--- config.mk ---
export PLATFORM = asap7
export DESIGN_NAME = logic_op_unit_flat
export DESIGN_NICKNAME = d
export VERILOG_FILES = /design/src/rtl/logic_op_if.sv /design/src/rtl/logic_op_unit.sv /design/src/flat_wrapper.sv
export SDC_FILE = /design/constraint.sdc
export NUM_CORES = 1
export LEC_CHECK = 0
export ABC_AREA = 0
export ABC_CLOCK_PERIOD_IN_PS = 290
export BUFFER_PORTS_ARGS = -buffer_cell BUFx4_ASAP7_75t_R
export CORE_MARGIN = 2
export CORE_UTILIZATION = 52
export CORNER = TC
export CTS_CLUSTER_DIAMETER = 20
export DETAILED_ROUTE_END_ITERATION = 16
export GPL_ROUTABILITY_DRIVEN = 0
export PLACE_DENSITY = 0.84
export SETUP_SLACK_MARGIN = 5.0
export SLEW_MARGIN = 20
export SYNTH_ARGS = -nofsm -noshare
export SYNTH_HDL_FRONTEND = slang
export SYNTH_SLANG_ARGS = --single-unit
--- constraint.sdc ---
# times in ps, capacitances in fF
create_clock -name clk -period 290 [get_ports clk]
set_input_delay 29 -clock clk [delete_from_list [all_inputs] [get_ports clk]]
set_output_delay 29 -clock clk [all_outputs]
set_load 1 [all_outputs]
--- src/rtl/logic_op_if.sv ---
// Command/result bus for logic_op_unit: command handshake in, buffered result handshake out.
interface logic_op_if;
    logic       in_valid;
    logic       in_ready;
    logic [2:0] op;
    logic [3:0] a;
    logic [3:0] b;
    logic       out_valid;
    logic       out_ready;
    logic [3:0] r;
    logic       zf;
    logic       err;
    logic       pf;
    logic [7:0] cnt;

    modport master (
        output in_valid, op, a, b, out_ready,
        input  in_ready, out_valid, r, zf, err, pf, cnt
    );

    modport slave (
        input  in_valid, op, a, b, out_ready,
        output in_ready, out_valid, r, zf, err, pf, cnt
    );
endinterface

--- src/rtl/logic_op_unit.sv ---
// 4-bit bitwise logic unit feeding a DEPTH-entry result FIFO with flags.
// Optional macro LOGIC_OP_PARITY_EN stores an even-parity bit per entry on pf.
module logic_op_unit #(
    parameter int DEPTH = 2
) (
    input  logic    clk,
    input  logic    rst_n,
    logic_op_if.slave bus
);
    localparam int AW = (DEPTH > 1) ? $clog2(DEPTH) : 1;
    localparam int OW = AW + 1;
`ifdef LOGIC_OP_PARITY_EN
    localparam int EW = 7;
`else
    localparam int EW = 6;
`endif

    logic [EW-1:0] mem [DEPTH];
    logic [AW-1:0] wr_ptr, rd_ptr;
    logic [OW-1:0] occ;
    logic          started;
    logic [7:0]    cnt_q;
    logic [3:0]    res;
    logic          illegal;
    logic [EW-1:0] entry, head;
    logic          in_ready_i, out_valid_i, push, pop;

    always_comb begin
        res     = 4'd0;
        illegal = 1'b0;
        case (bus.op)
            3'b000:  res = bus.a & bus.b;
            3'b001:  res = bus.a | bus.b;
            3'b010:  res = bus.a ^ bus.b;
            3'b011:  res = ~(bus.a ^ bus.b);
            3'b100:  res = ~bus.a;
            default: illegal = 1'b1;
        endcase
    end

`ifdef LOGIC_OP_PARITY_EN
    assign entry = {res, (res == 4'd0), illegal, ^res};
`else
    assign entry = {res, (res == 4'd0), illegal};
`endif

    // in_ready comes from registered state only; started keeps it low until
    // the first edge after reset release.
    assign in_ready_i  = started && (occ < OW'(DEPTH));
    assign out_valid_i = (occ != '0);
    assign push        = bus.in_valid && in_ready_i;
    assign pop         = out_valid_i && bus.out_ready;

    always_ff @(posedge clk or negedge rst_n) begin
        if (!rst_n) begin
            started <= 1'b0;
            occ     <= '0;
            wr_ptr  <= '0;
            rd_ptr  <= '0;
            cnt_q   <= 8'd0;
        end else begin
            started <= 1'b1;
            if (push) wr_ptr <= wr_ptr + AW'(1);
            if (pop) begin
                rd_ptr <= rd_ptr + AW'(1);
                cnt_q  <= cnt_q + 8'd1;
            end
            case ({push, pop})
                2'b10:   occ <= occ + OW'(1);
                2'b01:   occ <= occ - OW'(1);
                default: occ <= occ;
            endcase
        end
    end

    // Storage is not reset; an empty buffer masks the head to zero instead.
    always_ff @(posedge clk) begin
        if (push) mem[wr_ptr] <= entry;
    end

    assign head = out_valid_i ? mem[rd_ptr] : '0;

    assign bus.in_ready  = in_ready_i;
    assign bus.out_valid = out_valid_i;
    assign bus.r         = head[EW-1 -: 4];
    assign bus.zf        = head[EW-5];
    assign bus.err       = head[EW-6];
    assign bus.cnt       = cnt_q;
`ifdef LOGIC_OP_PARITY_EN
    assign bus.pf        = head[0];
`else
    assign bus.pf        = 1'b0;
`endif
endmodule

--- src/flat_wrapper.sv ---
// flat-port wrapper written by rule: the top's interface ports become plain ports
module logic_op_unit_flat 
#(
    parameter int DEPTH = 2
)
  (clk, rst_n, bus_in_valid, bus_op, bus_a, bus_b, bus_out_ready, bus_in_ready, bus_out_valid, bus_r, bus_zf, bus_err, bus_pf, bus_cnt);
  logic_op_if bus_i ();
  input  logic clk;
  input  logic rst_n;
  input wire logic [$bits(bus_i.in_valid)-1:0] bus_in_valid;
  input wire logic [$bits(bus_i.op)-1:0] bus_op;
  input wire logic [$bits(bus_i.a)-1:0] bus_a;
  input wire logic [$bits(bus_i.b)-1:0] bus_b;
  input wire logic [$bits(bus_i.out_ready)-1:0] bus_out_ready;
  output wire logic [$bits(bus_i.in_ready)-1:0] bus_in_ready;
  output wire logic [$bits(bus_i.out_valid)-1:0] bus_out_valid;
  output wire logic [$bits(bus_i.r)-1:0] bus_r;
  output wire logic [$bits(bus_i.zf)-1:0] bus_zf;
  output wire logic [$bits(bus_i.err)-1:0] bus_err;
  output wire logic [$bits(bus_i.pf)-1:0] bus_pf;
  output wire logic [$bits(bus_i.cnt)-1:0] bus_cnt;
  assign bus_i.in_valid = bus_in_valid;
  assign bus_i.op = bus_op;
  assign bus_i.a = bus_a;
  assign bus_i.b = bus_b;
  assign bus_i.out_ready = bus_out_ready;
  assign bus_in_ready = bus_i.in_ready;
  assign bus_out_valid = bus_i.out_valid;
  assign bus_r = bus_i.r;
  assign bus_zf = bus_i.zf;
  assign bus_err = bus_i.err;
  assign bus_pf = bus_i.pf;
  assign bus_cnt = bus_i.cnt;
  logic_op_unit #(.DEPTH(DEPTH)) u_core (.clk(clk), .rst_n(rst_n), .bus(bus_i));
endmodule
After elaboration in Yosys (flattened, before gate mapping)
Memory sizes are Yosys's and may differ from the RTL's. Index checks and enable logic that the tools add are counted.

Bits in registers: 13. Memory bits (writable): 12. Bits of input ports: 15. Output and inout port bits: 17. Word-level logic and storage cells: 37. Memories: 1.

Memory list: u_core.mem (words 2, bits a word 6, rd ports 1, clocked after memory_dff 0, write ports 1, RTL line logic_op_unit.sv:18) `logic [EW-1:0] mem [DEPTH];`.

Add/subtract/negate cells: 5. Magnitude comparators: 1. Eq/ne operators: 6. Mux-type cells: 6. Bitwise gates (word level): 5. Reduce and logical (&&, ||, !) cells: 8.

Operators by type and width (number): one-hot mux 4 bit (5 select lines) (1); adder 8 x 1 -> 8 bit, second input constant (1); NOT 4 bit (2); equality test 3 x 2 -> 1 bit, second input constant (2); two-way mux 6 bit (1); OR reduction 5 bit (1); AND 4 bit (1); zero test 4 bit (1); OR 4 bit (1); one-hot mux 2 bit (2 select lines) (1); nonzero test 2 bit (2); bitwise XOR 4 bit (1); equality test 3 x 1 -> 1 bit, second input constant (1); equality test 3 bit, second input constant (1); logical AND 1 bit (3); zero test 3 bit (1); two-way mux 1 bit (3); adder 1 bit, second input constant (2); adder 2 x 1 -> 2 bit, second input constant (1); equality test 2 x 1 -> 1 bit, second input constant (1); equality test 2 bit, second input constant (1); < comparator 2 bit, second input constant (1); subtractor 2 x 1 -> 2 bit, second input constant (1).

Longest topological paths before layout
Gate-level depths: netlist of run 1.

Depth in word-level cells: 5. Mapped depth: 7. Gate-level depth less buffers: 6.

Worst setup path after synthesis of run 1
Ideal clock, no wire load.

Path type: flip-flop to flip-flop. Start: register u_core.occ[1]. End: register u_core.cnt_q[7], in the netlist u_core.bus.cnt[7]. Library setup time: 24.6 ps. Data arrival time: 256.6 ps. Data required time: 265.4 ps. Setup slack: 8.7 ps. Cell stages (with the launch flop): 7. Path buffers: 0. Period minus slack after synthesis: 281.3 ps. Cell sequence: DFFASRHQNx1 -> NAND2x2 -> NAND2x2 -> OR5x1 -> OR3x1 -> OR2x2 -> XNOR2x1.

Word-level cells in the longest chain between the ends: 2.

Ends and longest elaborated chain: start: declaration (RTL line logic_op_unit.sv:20) `logic [OW-1:0] occ;`; start signal: assignment (RTL line logic_op_unit.sv:69) `2'b10: occ <= occ + OW'(1);`; start signal: assignment (RTL line logic_op_unit.sv:70) `2'b01: occ <= occ - OW'(1);`; nonzero test 2 bit (RTL line logic_op_unit.sv:50) `assign out_valid_i = (occ != '0);`; net bus_out_valid (RTL line flat_wrapper.sv:16) `output wire logic [$bits(bus_i.out_valid)-1:0] bus_out_valid;`; logical AND 1 bit (RTL line logic_op_unit.sv:52) `assign pop = out_valid_i && bus.out_ready;`; end signal: assignment (RTL line logic_op_unit.sv:66) `cnt_q <= cnt_q + 8'd1;`; end: declaration (RTL line logic_op_unit.sv:22) `logic [7:0] cnt_q;`.

The timed path passes the listed nets, and every way through them passes these cells. A chain may end at the register's enable or synchronous reset.

Final worst setup path of run 1
Start: register u_core.occ[1]. End: register u_core.cnt_q[7], in the netlist u_core.bus.cnt[7].

Word-level cells in the longest chain between the ends: 2.

Ends and longest elaborated chain (RTL line): nonzero test 2 bit (logic_op_unit.sv:50); logical AND 1 bit (logic_op_unit.sv:52).

Every way passes these cells.

==> metrics.txt, run 1 <==
# TYPE chip_impl_metric gauge
chip_impl_info{name="outcome",value="finished, final reports clean"} 1
chip_impl_metric{name="fin_area",unit="um^2"} 27.4
chip_impl_metric{name="power_leakage",unit="nW"} 21.0
chip_impl_metric{name="max-slew-margin-rel",unit=""} 0.663
chip_impl_metric{name="worstRegToRegCells",unit=""} 6
chip_impl_metric{name="p_sw",unit="mW"} 0.160
chip_impl_metric{name="layout_setup_ws",unit="ps"} 13.4
chip_impl_metric{name="power-per-cell-area",unit="nW/um^2"} 18500
chip_impl_metric{name="finalHoldViolCount",unit=""} 0
chip_impl_metric{name="numCtsBuffers",unit=""} 3
chip_impl_metric{name="layout_stage_area_growth_over_the_synthesis_result",unit="%"} 25.6
chip_impl_metric{name="power_switching_share",unit=""} 0.315
chip_impl_info{name="path_class",value="flop to flop"} 1
chip_impl_metric{name="cp_data_required_time",unit="ps"} 326
chip_impl_metric{name="worst-path-buf-inv",unit=""} 0
chip_impl_metric{name="floorplan.die_area",unit="um^2"} 110
chip_impl_metric{name="critical-path-max-stage-delay",unit="ps"} 86
chip_impl_info{name="clk_root_buffer_cell",value="BUFx2"} 1
chip_impl_metric{name="report.final.slew_viol_count",unit=""} 0
chip_impl_metric{name="max_clock_buf_depth",unit=""} 2
chip_impl_info{name="kind_of_end_point_of_the_critical_path",value="flop"} 1
chip_impl_metric{name="totalWireLength",unit="um"} 380
chip_impl_metric{name="fin_total_pwr",unit="mW"} 0.506
chip_impl_metric{name="place_inst",unit=""} 254
chip_impl_metric{name="ir_worst_vdd",unit="mV"} 5.80
chip_impl_metric{name="drc",unit=""} 0
chip_impl_info{name="rsz0062_at_grt",value="no"} 1
chip_impl_metric{name="viasPerCell",unit=""} 5.85
chip_impl_metric{name="worst_skew_pair.late_latency",unit="ps"} 49
chip_impl_info{name="cp-start-kind",value="flop"} 1
chip_impl_metric{name="num_vias",unit=""} 1532
chip_impl_metric{name="critical_path_depth",unit=""} 6
chip_impl_metric{name="crit_path_max_fanout",unit=""} 5
chip_impl_metric{name="vertical_die_dimension",unit="um"} 10.5
chip_impl_metric{name="post-route-period-util",unit=""} 0.954
chip_impl_info{name="critical_path.cell_chain",value="NAND2x2, NAND2x2, OR5x1, OR3x1, OR2x2, XNOR2x1"} 1
chip_impl_info{name="worst_path_most_repeated_cell",value="NAND2x2"} 1
chip_impl_metric{name="grt_pass1_wl",unit="um"} 640
chip_impl_metric{name="min_tclk_post_route",unit="ps"} 277
chip_impl_metric{name="placeableCoreArea",unit="um^2"} 39.9
chip_impl_info{name="crit_slowest_cell",value="DFFASRHQNx1"} 1
chip_impl_metric{name="postSynthAreaPerCell",unit="um^2"} 0.130
chip_impl_metric{name="drive_gt1_frac",unit=""} 0.426
chip_impl_metric{name="dpl-instance-area",unit="um^2"} 26.6
chip_impl_metric{name="ioPinCount",unit=""} 32
chip_impl_metric{name="stdcell_count",unit=""} 262
chip_impl_metric{name="timing.clock.skew",unit="ps"} 5.01
chip_impl_metric{name="worst-slew-pin-transition",unit="ps"} 108
chip_impl_metric{name="start_util",unit=""} 0.547
chip_impl_info{name="synthFlopType",value="DFFASRHQNx1"} 1
chip_impl_metric{name="report.final.setup_viol",unit=""} 0
chip_impl_metric{name="cts_num_sinks",unit=""} 25
chip_impl_metric{name="synth-seq-area-share",unit=""} 0.386
chip_impl_metric{name="detail-route-antenna-nets",unit=""} 0
chip_impl_metric{name="timing.setup.tns",unit="ps"} 0
chip_impl_metric{name="drt-wirelength-per-cell",unit="um"} 1.45
chip_impl_metric{name="dp_slack",unit="ps"} 15.5
chip_impl_metric{name="port-buffer-count",unit=""} 30
chip_impl_metric{name="die_width",unit="um"} 10.5
chip_impl_metric{name="crit_arrival",unit="ps"} 313
chip_impl_metric{name="htreeDepth",unit=""} 1
chip_impl_metric{name="synth_seq_cells",unit=""} 25
chip_impl_info{name="cts_tree",value="done"} 1
chip_impl_metric{name="drt-initial-drc-count",unit=""} 33
chip_impl_info{name="critical-path-top-delay-family",value="simple AND/OR/NAND/NOR gates"} 1
chip_impl_metric{name="detailedPlacementHpwl",unit="um"} 321
chip_impl_metric{name="post_synth_inst_count",unit=""} 168
chip_impl_metric{name="number_of_nets_in_the_layout",unit=""} 232
chip_impl_metric{name="drt-pass1-iter-count",unit=""} 2
chip_impl_metric{name="global_route.usage.total",unit=""} 0.0431
chip_impl_metric{name="clk_slew_on_worst_s_h_paths",unit="ps"} 41
chip_impl_metric{name="async_flop_share",unit=""} 0.520
chip_impl_metric{name="synth_cell_types",unit=""} 27
chip_impl_metric{name="pwr-share-comb",unit=""} 0.486
chip_impl_metric{name="p_seq_frac",unit=""} 0.406
chip_impl_metric{name="synthesis.area",unit="um^2"} 21.8
chip_impl_metric{name="share_clk_of_total_power",unit=""} 0.107
chip_impl_metric{name="overflow",unit=""} 0
chip_impl_metric{name="n_fill_cell",unit=""} 227
chip_impl_info{name="min_path_type",value="input port to flop"} 1
chip_impl_metric{name="internal_power",unit="mW"} 0.347
chip_impl_metric{name="grt_start_max_net_pins",unit=""} 15
chip_impl_metric{name="post_cts_resize_count",unit=""} 0
chip_impl_metric{name="ys.warnings.count",unit=""} 1
chip_impl_metric{name="number_of_global_route_vias_before_repair",unit=""} 1457
chip_impl_metric{name="fmax",unit="MHz"} 3620
chip_impl_metric{name="hold_depth",unit=""} 3
chip_impl_metric{name="placement_rows",unit=""} 23
chip_impl_metric{name="insertedDiodeCount",unit=""} 0
chip_impl_metric{name="cap_violations",unit=""} 0
-- sequential cells by signal, summed over array words and instances, names as in the netlist --
name,count
u_core.started,1
u_core.occ,2
u_core.wr_ptr,1
u_core.rd_ptr,1
u_core.bus.cnt,8
u_core.mem,12
-- cell usage in the layout, fill, tap and decap left out, types with 2 or more instances in the layout --
cell type,n
BUFx3,3
OR2x2,6
INVx1,21
DFFHQNx1,12
BUFx4,30
AO21x1,15
NAND2x1,22
DFFASRHQNx1,13
OA211x2,12
BUFx2,6
AND2x2,5
XNOR2x2,9
OA21x2,14
OAI21x1,6
NAND2x2,2
XOR2x2,2
OR3x1,6
TIEHIx1,14
NOR2x1,3
AND3x1,4
-- cells in the mapped netlist (2+ instances only) --
cell | number | area [um^2]
NAND2x1 | 22 | 1.92
INVx1 | 21 | 0.919
AO21x1 | 15 | 1.31
OA21x2 | 14 | 1.43
DFFASRHQNx1 | 13 | 4.93
DFFHQNx1 | 12 | 3.50
OA211x2 | 12 | 1.40
XNOR2x2 | 9 | 1.44
BUFx2 | 6 | 0.437
OAI21x1 | 6 | 0.700
OR2x2 | 6 | 0.525
OR3x1 | 6 | 0.525
AND2x2 | 5 | 0.437
AND3x1 | 4 | 0.350
NOR2x1 | 3 | 0.262
NAND2x2 | 2 | 0.292
XOR2x2 | 2 | 0.321
-- cells by family (layout without fill, tap and decap cells) --
group	count (synthesis)	in the layout	synth area share
and+or+nand+nor	52	52	0.218
AOI/OAI and AO/OA	49	49	0.235
buffers and inverters	27	62	0.0621
DFF	25	25	0.386
xor gates and xnor gates	12	12	0.0888
other	2	15	0.00401
adders and majority gates	1	1	0.00601
-- final cells by class --
cell class / instances / area, um^2 / share of cell area
tap: 46 / 1.34 / 0.0489
inverter: 21 / 0.919 / 0.0335
multi-input combinational: 114 / 12.0 / 0.436
timing repair buffer: 37 / 3.69 / 0.135
tie: 15 / 0.656 / 0.0239
clock buffer: 4 / 0.423 / 0.0154
sequential: 25 / 8.43 / 0.307
-- power by group through the flow --
stage               sequential (mW)  clock (mW)  combinational [mW]
floorplan                     0.208           0               0.169
global placement              0.217           0               0.230
detailed placement            0.218           0               0.234
CTS                           0.214      0.0550               0.235
global route                  0.209      0.0579               0.259
finish                        0.206      0.0544               0.246
-- through the flow --
stage | utilization | hold slack [ps]
after global routing | 0.687 | 5.97
after global placement | 0.667 | 33.9
after floorplan | - | 7.84
after detailed placement | 0.667 | 34.5
after CTS | 0.681 | 1.51
final | 0.687 | 8.43
-- worst register-to-register path: stages, from the launching register on --
cell,delay (ps)
DFFASRHQNx1,86
NAND2x2,28
NAND2x2,12
OR5x1,58
OR3x1,40
OR2x2,28
XNOR2x1,12
-- per-layer routing --
metal,vias to the layer above,part of all wire,GRT usage,wire [um]
M2,819,0.38,0.0861,146
M7,-,0,0,0
M6,0,0,0,0
M3,63,0.49,0.0909,188
M4,13,0.082,0.0175,31
M1,637,-,-,-
M5,0,0.034,0.0146,13
-- timing repair --
item | 4_1_cts | 5_1_grt
setup buffers | 0 | 1
setup endpoints to repair | 0 | 3
endpoints found under the hold margin | 13 | 1
hold buffers | 2 | 1
-- path summary, 6_finish.rpt --
| kind | from | end | slack [ps] |
|---|---|---|---|
| min in group asynchronous | rst_n | u_core.bus.cnt[3]$_DFFE_PN0P_ | 12 |
| min reg2reg | u_core.bus.cnt[7]$_DFFE_PN0P_ | u_core.bus.cnt[7]$_DFFE_PN0P_ | 63 |
| min | bus_out_ready | u_core.occ[1]$_DFFE_PN0P_ | 8 |
| max in group asynchronous | rst_n | u_core.wr_ptr$_DFFE_PN0P_ | 257 |
| max reg2reg | u_core.occ[1]$_DFFE_PN0P_ | u_core.bus.cnt[7]$_DFFE_PN0P_ | 13 |
| max | u_core.occ[1]$_DFFE_PN0P_ | u_core.bus.cnt[7]$_DFFE_PN0P_ | 13 |
Note: power is estimated with default switching activity, not from simulation.
==> inputs of run 2 (changes only) <==
- ABC_CLOCK_PERIOD_IN_PS: 290 -> 288
- clock period: 290 -> 288 ps (I/O delays scaled with it)
==> metrics.txt, run 2 (synthesis results as in run 1) <==
# TYPE chip_impl_metric gauge
chip_impl_info{name="outcome",value="finished, final reports clean"} 1
chip_impl_metric{name="floorplan.die_area",unit="um^2"} 110
chip_impl_metric{name="grt_start_max_net_pins",unit=""} 15
chip_impl_metric{name="drt-wirelength-per-cell",unit="um"} 1.52
chip_impl_metric{name="n_fill_cell",unit=""} 236
chip_impl_metric{name="ioPinCount",unit=""} 32
chip_impl_metric{name="max-slew-margin-rel",unit=""} 0.664
chip_impl_metric{name="worst-path-buf-inv",unit=""} 0
chip_impl_metric{name="cap_violations",unit=""} 0
chip_impl_info{name="top_register",value="u_core.mem"} 1
chip_impl_metric{name="drt-initial-drc-count",unit=""} 32
chip_impl_metric{name="critical-path-max-stage-delay",unit="ps"} 86
chip_impl_metric{name="ir_worst_vdd",unit="mV"} 6.41
chip_impl_info{name="clk_root_buffer_cell",value="BUFx2"} 1
chip_impl_metric{name="drc",unit=""} 0
chip_impl_metric{name="num_vias",unit=""} 1538
chip_impl_info{name="path_class",value="flop to flop"} 1
chip_impl_metric{name="port-buffer-count",unit=""} 30
chip_impl_info{name="most_frequent_standard_cell_in_the_layout_excluding_fill_and_tap_cells",value="BUFx4"} 1
chip_impl_metric{name="worst_skew_pair.late_latency",unit="ps"} 50
chip_impl_metric{name="largest_reg_flops",unit=""} 12
chip_impl_metric{name="layout_stage_area_growth_over_the_synthesis_result",unit="%"} 26.1
chip_impl_metric{name="report.final.slew_viol_count",unit=""} 0
chip_impl_metric{name="worst-slew-pin-transition",unit="ps"} 107
chip_impl_metric{name="die_width",unit="um"} 10.5
chip_impl_metric{name="report.final.setup_viol",unit=""} 0
chip_impl_metric{name="totalWireLength",unit="um"} 400
chip_impl_metric{name="post_cts_resize_count",unit=""} 0
chip_impl_metric{name="min_tclk_post_route",unit="ps"} 274
chip_impl_metric{name="detailedPlacementHpwl",unit="um"} 334
chip_impl_metric{name="power-per-cell-area",unit="nW/um^2"} 18700
chip_impl_metric{name="global_route.usage.total",unit=""} 0.0457
chip_impl_metric{name="vertical_die_dimension",unit="um"} 10.5
chip_impl_info{name="critical-path-top-delay-family",value="simple AND/OR/NAND/NOR gates"} 1
chip_impl_info{name="crit_slowest_cell",value="DFFASRHQNx1"} 1
chip_impl_metric{name="fmax",unit="MHz"} 3650
chip_impl_info{name="min_path_type",value="input port to flop"} 1
chip_impl_metric{name="placeableCoreArea",unit="um^2"} 39.9
chip_impl_metric{name="number_of_nets_in_the_layout",unit=""} 233
chip_impl_metric{name="detail-route-antenna-nets",unit=""} 0
chip_impl_info{name="cp-start-kind",value="flop"} 1
chip_impl_metric{name="drive_gt1_frac",unit=""} 0.429
chip_impl_info{name="rsz0062_at_grt",value="no"} 1
chip_impl_metric{name="start_util",unit=""} 0.547
chip_impl_metric{name="power_leakage",unit="nW"} 21.3
chip_impl_metric{name="number_of_global_route_vias_before_repair",unit=""} 1450
chip_impl_metric{name="max_clock_buf_depth",unit=""} 2
chip_impl_info{name="worst_path_most_repeated_cell",value="NAND2x2"} 1
chip_impl_metric{name="timing.setup.tns",unit="ps"} 0
chip_impl_metric{name="cts_num_sinks",unit=""} 25
chip_impl_info{name="most-common-layout-cells",value="BUFx4 (30), NAND2x1 (22), INVx1 (21), AO21x1 (15)"} 1
chip_impl_metric{name="htreeDepth",unit=""} 1
chip_impl_metric{name="timing.clock.skew",unit="ps"} 5.15
chip_impl_metric{name="drt-pass1-iter-count",unit=""} 3
chip_impl_info{name="cts_tree",value="done"} 1
chip_impl_metric{name="cp_data_required_time",unit="ps"} 325
chip_impl_metric{name="overflow",unit=""} 0
chip_impl_metric{name="finalHoldViolCount",unit=""} 0
chip_impl_metric{name="placement_rows",unit=""} 23
chip_impl_metric{name="numCtsBuffers",unit=""} 3
chip_impl_info{name="critical_path.cell_chain",value="NAND2x2, NAND2x2, OR5x1, OR3x1, OR2x2, XNOR2x1"} 1
chip_impl_metric{name="crit_path_max_fanout",unit=""} 5
chip_impl_metric{name="crit_arrival",unit="ps"} 311
chip_impl_metric{name="hold_slack",unit="ps"} 2.23
chip_impl_metric{name="insertedDiodeCount",unit=""} 0
chip_impl_metric{name="post-route-period-util",unit=""} 0.951
chip_impl_metric{name="clk_slew_on_worst_s_h_paths",unit="ps"} 42
chip_impl_info{name="kind_of_end_point_of_the_critical_path",value="flop"} 1
chip_impl_metric{name="grt_pass1_wl",unit="um"} 672
chip_impl_metric{name="viasPerCell",unit=""} 5.85
[run 2: per-stage QoR]
step	instances	worst slack, ps	power, mW	cell area [um^2]	utilization
floorplan	181	6.75	0.380	22.4	-
global placement	254	19.8	0.451	26.6	0.667
detailed placement	254	12.0	0.457	26.6	0.667
CTS	260	10.4	0.509	27.2	0.681
global route	263	4.22	0.534	27.5	0.689
finish	263	14.1	0.514	27.5	0.689
[run 2: layout make-up]
type	instances	area, um^2	area share
multi-input combinational	114	12.0	0.435
sequential	25	8.43	0.306
timing repair buffer	38	3.79	0.138
tap	46	1.34	0.0488
inverter	21	0.919	0.0334
tie	15	0.656	0.0238
clock buffer	4	0.423	0.0154
[run 2: layer usage]
metal,global-route usage,vias to the layer above,wire length (um)
M4,0.0168,16,35
M6,0,0,0
M5,0.0150,0,11
M2,0.0941,804,147
M1,-,639,-
M7,0,-,0
M3,0.0957,79,205
[run 2: final timing paths]
check / start / end / slack (ps) / cells past startpoint
setup / recovery: u_core.occ[1]$_DFFE_PN0P_ / u_core.bus.cnt[7]$_DFFE_PN0P_ / 14 / 6
hold / removal: bus_in_valid / u_core.occ[1]$_DFFE_PN0P_ / 2 / 3
setup reg to reg: u_core.occ[1]$_DFFE_PN0P_ / u_core.bus.cnt[7]$_DFFE_PN0P_ / 14 / 6
hold reg to reg: u_core.bus.cnt[7]$_DFFE_PN0P_ / u_core.bus.cnt[7]$_DFFE_PN0P_ / 64 / 2
max in group asynchronous: rst_n / u_core.bus.cnt[1]$_DFFE_PN0P_ / 256 / 3
min in group asynchronous: rst_n / u_core.bus.cnt[5]$_DFFE_PN0P_ / 12 / 3
[run 2: tightest hold or removal path: stages]
cell,delay [ps]
BUFx4,23
NAND2x1,12
OAI21x1,10
[run 2: repair_timing]
action                                 4_1_cts  5_1_grt
setup buffers                                0        3
hold buffers                                 2        0
setup endpoints to repair                    0        7
endpoints found under the hold margin       13        0
[run 2: where the power goes]
part           switching [mW]  leakage [nW]  internal, mW
registers              0.0333          4.98         0.173
logic                  0.0999          15.8         0.153
clock network          0.0302         0.512        0.0253
total                   0.163          21.3         0.351
==> inputs of run 3 (changes only) <==
- PLACE_DENSITY: 0.84 -> default
- PLACE_DENSITY_LB_ADDON: default -> 0.1
==> metrics.txt, run 3 (synthesis results as in run 1) <==
# TYPE chip_impl_metric gauge
chip_impl_metric{name="grt_start_max_net_pins",unit=""} 16
chip_impl_metric{name="drt-initial-drc-count",unit=""} 56
chip_impl_metric{name="fin_total_pwr",unit="mW"} 0.501
chip_impl_metric{name="cap_violations",unit=""} 0
chip_impl_metric{name="layout_stage_area_growth_over_the_synthesis_result",unit="%"} 25.5
chip_impl_metric{name="grt_pass1_wl",unit="um"} 649
chip_impl_info{name="worst_path_most_repeated_cell",value="NAND2x2"} 1
chip_impl_metric{name="drt-pass1-iter-count",unit=""} 4
chip_impl_metric{name="insertedDiodeCount",unit=""} 0
chip_impl_info{name="most_frequent_standard_cell_in_the_layout_excluding_fill_and_tap_cells",value="BUFx4"} 1
chip_impl_metric{name="n_fill_cell",unit=""} 235
chip_impl_metric{name="placeableCoreArea",unit="um^2"} 39.9
chip_impl_metric{name="overflow",unit=""} 0
chip_impl_info{name="kind_of_end_point_of_the_critical_path",value="flop"} 1
chip_impl_metric{name="detail-route-antenna-nets",unit=""} 0
chip_impl_metric{name="max-slew-margin-rel",unit=""} 0.659
chip_impl_info{name="top_register",value="u_core.mem"} 1
chip_impl_metric{name="hold_slack",unit="ps"} 6.18
chip_impl_metric{name="crit_path_max_fanout",unit=""} 4
chip_impl_metric{name="worst-slew-pin-transition",unit="ps"} 109
chip_impl_info{name="critical-path-top-delay-family",value="simple AND/OR/NAND/NOR gates"} 1
chip_impl_metric{name="htreeDepth",unit=""} 1
chip_impl_info{name="rsz0062_at_grt",value="no"} 1
chip_impl_metric{name="critical-path-max-stage-delay",unit="ps"} 86
chip_impl_metric{name="detail_route.wirelength.m2",unit="um"} 155
chip_impl_metric{name="clk_slew_on_worst_s_h_paths",unit="ps"} 45
chip_impl_metric{name="timing.setup.tns",unit="ps"} 0
chip_impl_metric{name="dr_wl_m4",unit="um"} 38
chip_impl_metric{name="cp_data_required_time",unit="ps"} 327
chip_impl_metric{name="multi_input_comb_area",unit="um^2"} 12.0
chip_impl_metric{name="number_of_global_route_vias_before_repair",unit=""} 1440
chip_impl_metric{name="start_util",unit=""} 0.547
chip_impl_metric{name="finalHoldViolCount",unit=""} 0
chip_impl_metric{name="drt-wirelength-per-cell",unit="um"} 1.50
chip_impl_metric{name="number_of_nets_in_the_layout",unit=""} 233
chip_impl_metric{name="min_tclk_post_route",unit="ps"} 272
chip_impl_metric{name="num_vias",unit=""} 1544
chip_impl_metric{name="post-route-period-util",unit=""} 0.945
chip_impl_metric{name="post_cts_resize_count",unit=""} 0
chip_impl_metric{name="worst_skew_pair.late_latency",unit="ps"} 51
chip_impl_info{name="critical_path.cell_chain",value="NAND2x2, NAND2x2, OR5x1, OR3x1, OR2x2, XNOR2x1"} 1
chip_impl_info{name="clk_root_buffer_cell",value="BUFx2"} 1
chip_impl_metric{name="numCtsBuffers",unit=""} 3
chip_impl_metric{name="worst-path-buf-inv",unit=""} 0
chip_impl_info{name="cts_tree",value="done"} 1
chip_impl_metric{name="register_area",unit="um^2"} 8.43
chip_impl_info{name="path_class",value="flop to flop"} 1
chip_impl_metric{name="drc",unit=""} 0
chip_impl_metric{name="power_leakage",unit="nW"} 21.0
chip_impl_info{name="crit_slowest_cell",value="DFFASRHQNx1"} 1
chip_impl_metric{name="detailedPlacementHpwl",unit="um"} 320
chip_impl_metric{name="drive_gt1_frac",unit=""} 0.429
chip_impl_metric{name="power-per-cell-area",unit="nW/um^2"} 18300
chip_impl_info{name="min_path_type",value="input port to flop"} 1
chip_impl_metric{name="dpl-instance-area",unit="um^2"} 26.6
chip_impl_metric{name="max_clock_buf_depth",unit=""} 2
chip_impl_info{name="most-common-layout-cells",value="BUFx4 (30), NAND2x1 (22), INVx1 (21), AO21x1 (15)"} 1
chip_impl_metric{name="crit_arrival",unit="ps"} 311
chip_impl_metric{name="cts_num_sinks",unit=""} 25
chip_impl_metric{name="floorplan.die_area",unit="um^2"} 110
chip_impl_metric{name="report.final.slew_viol_count",unit=""} 0
chip_impl_metric{name="vertical_die_dimension",unit="um"} 10.5
chip_impl_metric{name="fin_area",unit="um^2"} 27.4
chip_impl_metric{name="viasPerCell",unit=""} 5.87
chip_impl_metric{name="ir_worst_vdd",unit="mV"} 5.94
chip_impl_metric{name="report.final.setup_viol",unit=""} 0
chip_impl_metric{name="global_route.usage.total",unit=""} 0.0444
chip_impl_info{name="cp-start-kind",value="flop"} 1
chip_impl_metric{name="largest_reg_flops",unit=""} 12
chip_impl_metric{name="port-buffer-count",unit=""} 30
chip_impl_info{name="outcome",value="finished, final reports clean"} 1
chip_impl_metric{name="timing.clock.skew",unit="ps"} 5.57
chip_impl_metric{name="fmax",unit="MHz"} 3670
chip_impl_metric{name="totalWireLength",unit="um"} 395
chip_impl_metric{name="m3_wire_length",unit="um"} 191
chip_impl_metric{name="ioPinCount",unit=""} 32
chip_impl_metric{name="die_width",unit="um"} 10.5
chip_impl_metric{name="placement_rows",unit=""} 23
run 3: cell types whose count changed in the layout (fill, tap and decap cells not counted):
cell / previous run / this run
BUFx10: 1 / 0
BUFx2: 5 / 6
BUFx3: 5 / 4
INVx4: 0 / 1
run 3: where the power goes:
group	total [mW]	internal (mW)	switching, mW
registers	0.207	0.173	0.0341
clock network	0.0450	0.0126	0.0324
logic	0.249	0.152	0.0972
total	0.501	0.337	0.164
run 3: final timing paths:
check / from / endpoint / slack (ps) / cells after the start
hold / removal: bus_out_ready / u_core.occ[1]$_DFFE_PN0P_ / 6 / 3
min in group asynchronous: rst_n / u_core.bus.cnt[3]$_DFFE_PN0P_ / 8 / 3
hold reg to reg: u_core.mem[0][3]$_DFFE_PP_ / u_core.mem[0][3]$_DFFE_PP_ / 64 / 2
max in group asynchronous: rst_n / u_core.occ[0]$_DFFE_PN0P_ / 259 / 3
setup reg to reg: u_core.occ[0]$_DFFE_PN0P_ / u_core.bus.cnt[7]$_DFFE_PN0P_ / 16 / 6
setup / recovery: u_core.occ[0]$_DFFE_PN0P_ / u_core.bus.cnt[7]$_DFFE_PN0P_ / 16 / 6
run 3: cell type report:
type | instances | area share
Multi-Input combinational cell | 114 | 0.437
Sequential cell | 25 | 0.308
Timing Repair Buffer | 38 | 0.138
Tap cell | 46 | 0.0490
Inverter | 21 | 0.0335
Tie cell | 15 | 0.0240
Clock buffer | 3 | 0.00799
Clock inverter | 1 | 0.00319
run 3: timing repair:
action | in CTS | in global routing
hold endpoints to repair | 14 | 0
hold buffers | 3 | 0
setup buffers | 0 | 2
endpoints found under the setup margin | 0 | 7
run 3: per-stage QoR:
stage / util / instances / worst slack (ps)
3_5_place_dp: 0.667 / 254 / 11.7
2_1_floorplan: - / 181 / 6.75
3_3_place_gp: 0.667 / 254 / 19.2
6_report: 0.686 / 263 / 15.7
4_1_cts: 0.680 / 261 / 8.01
5_1_grt: 0.686 / 263 / 6.90
run 3: tightest hold or removal path: stages:
cell	delay, ps
BUFx4	22
AO21x1	20
OAI21x1	8
run 3: layer usage:
metal,global-route usage,share of wire,vias to the layer above
M1,-,-,638
M2,0.0959,0.39,824
M3,0.0870,0.48,65
M4,0.0226,0.096,17
M5,0.0105,0.023,0
M6,0,0,0
M7,0,0,-
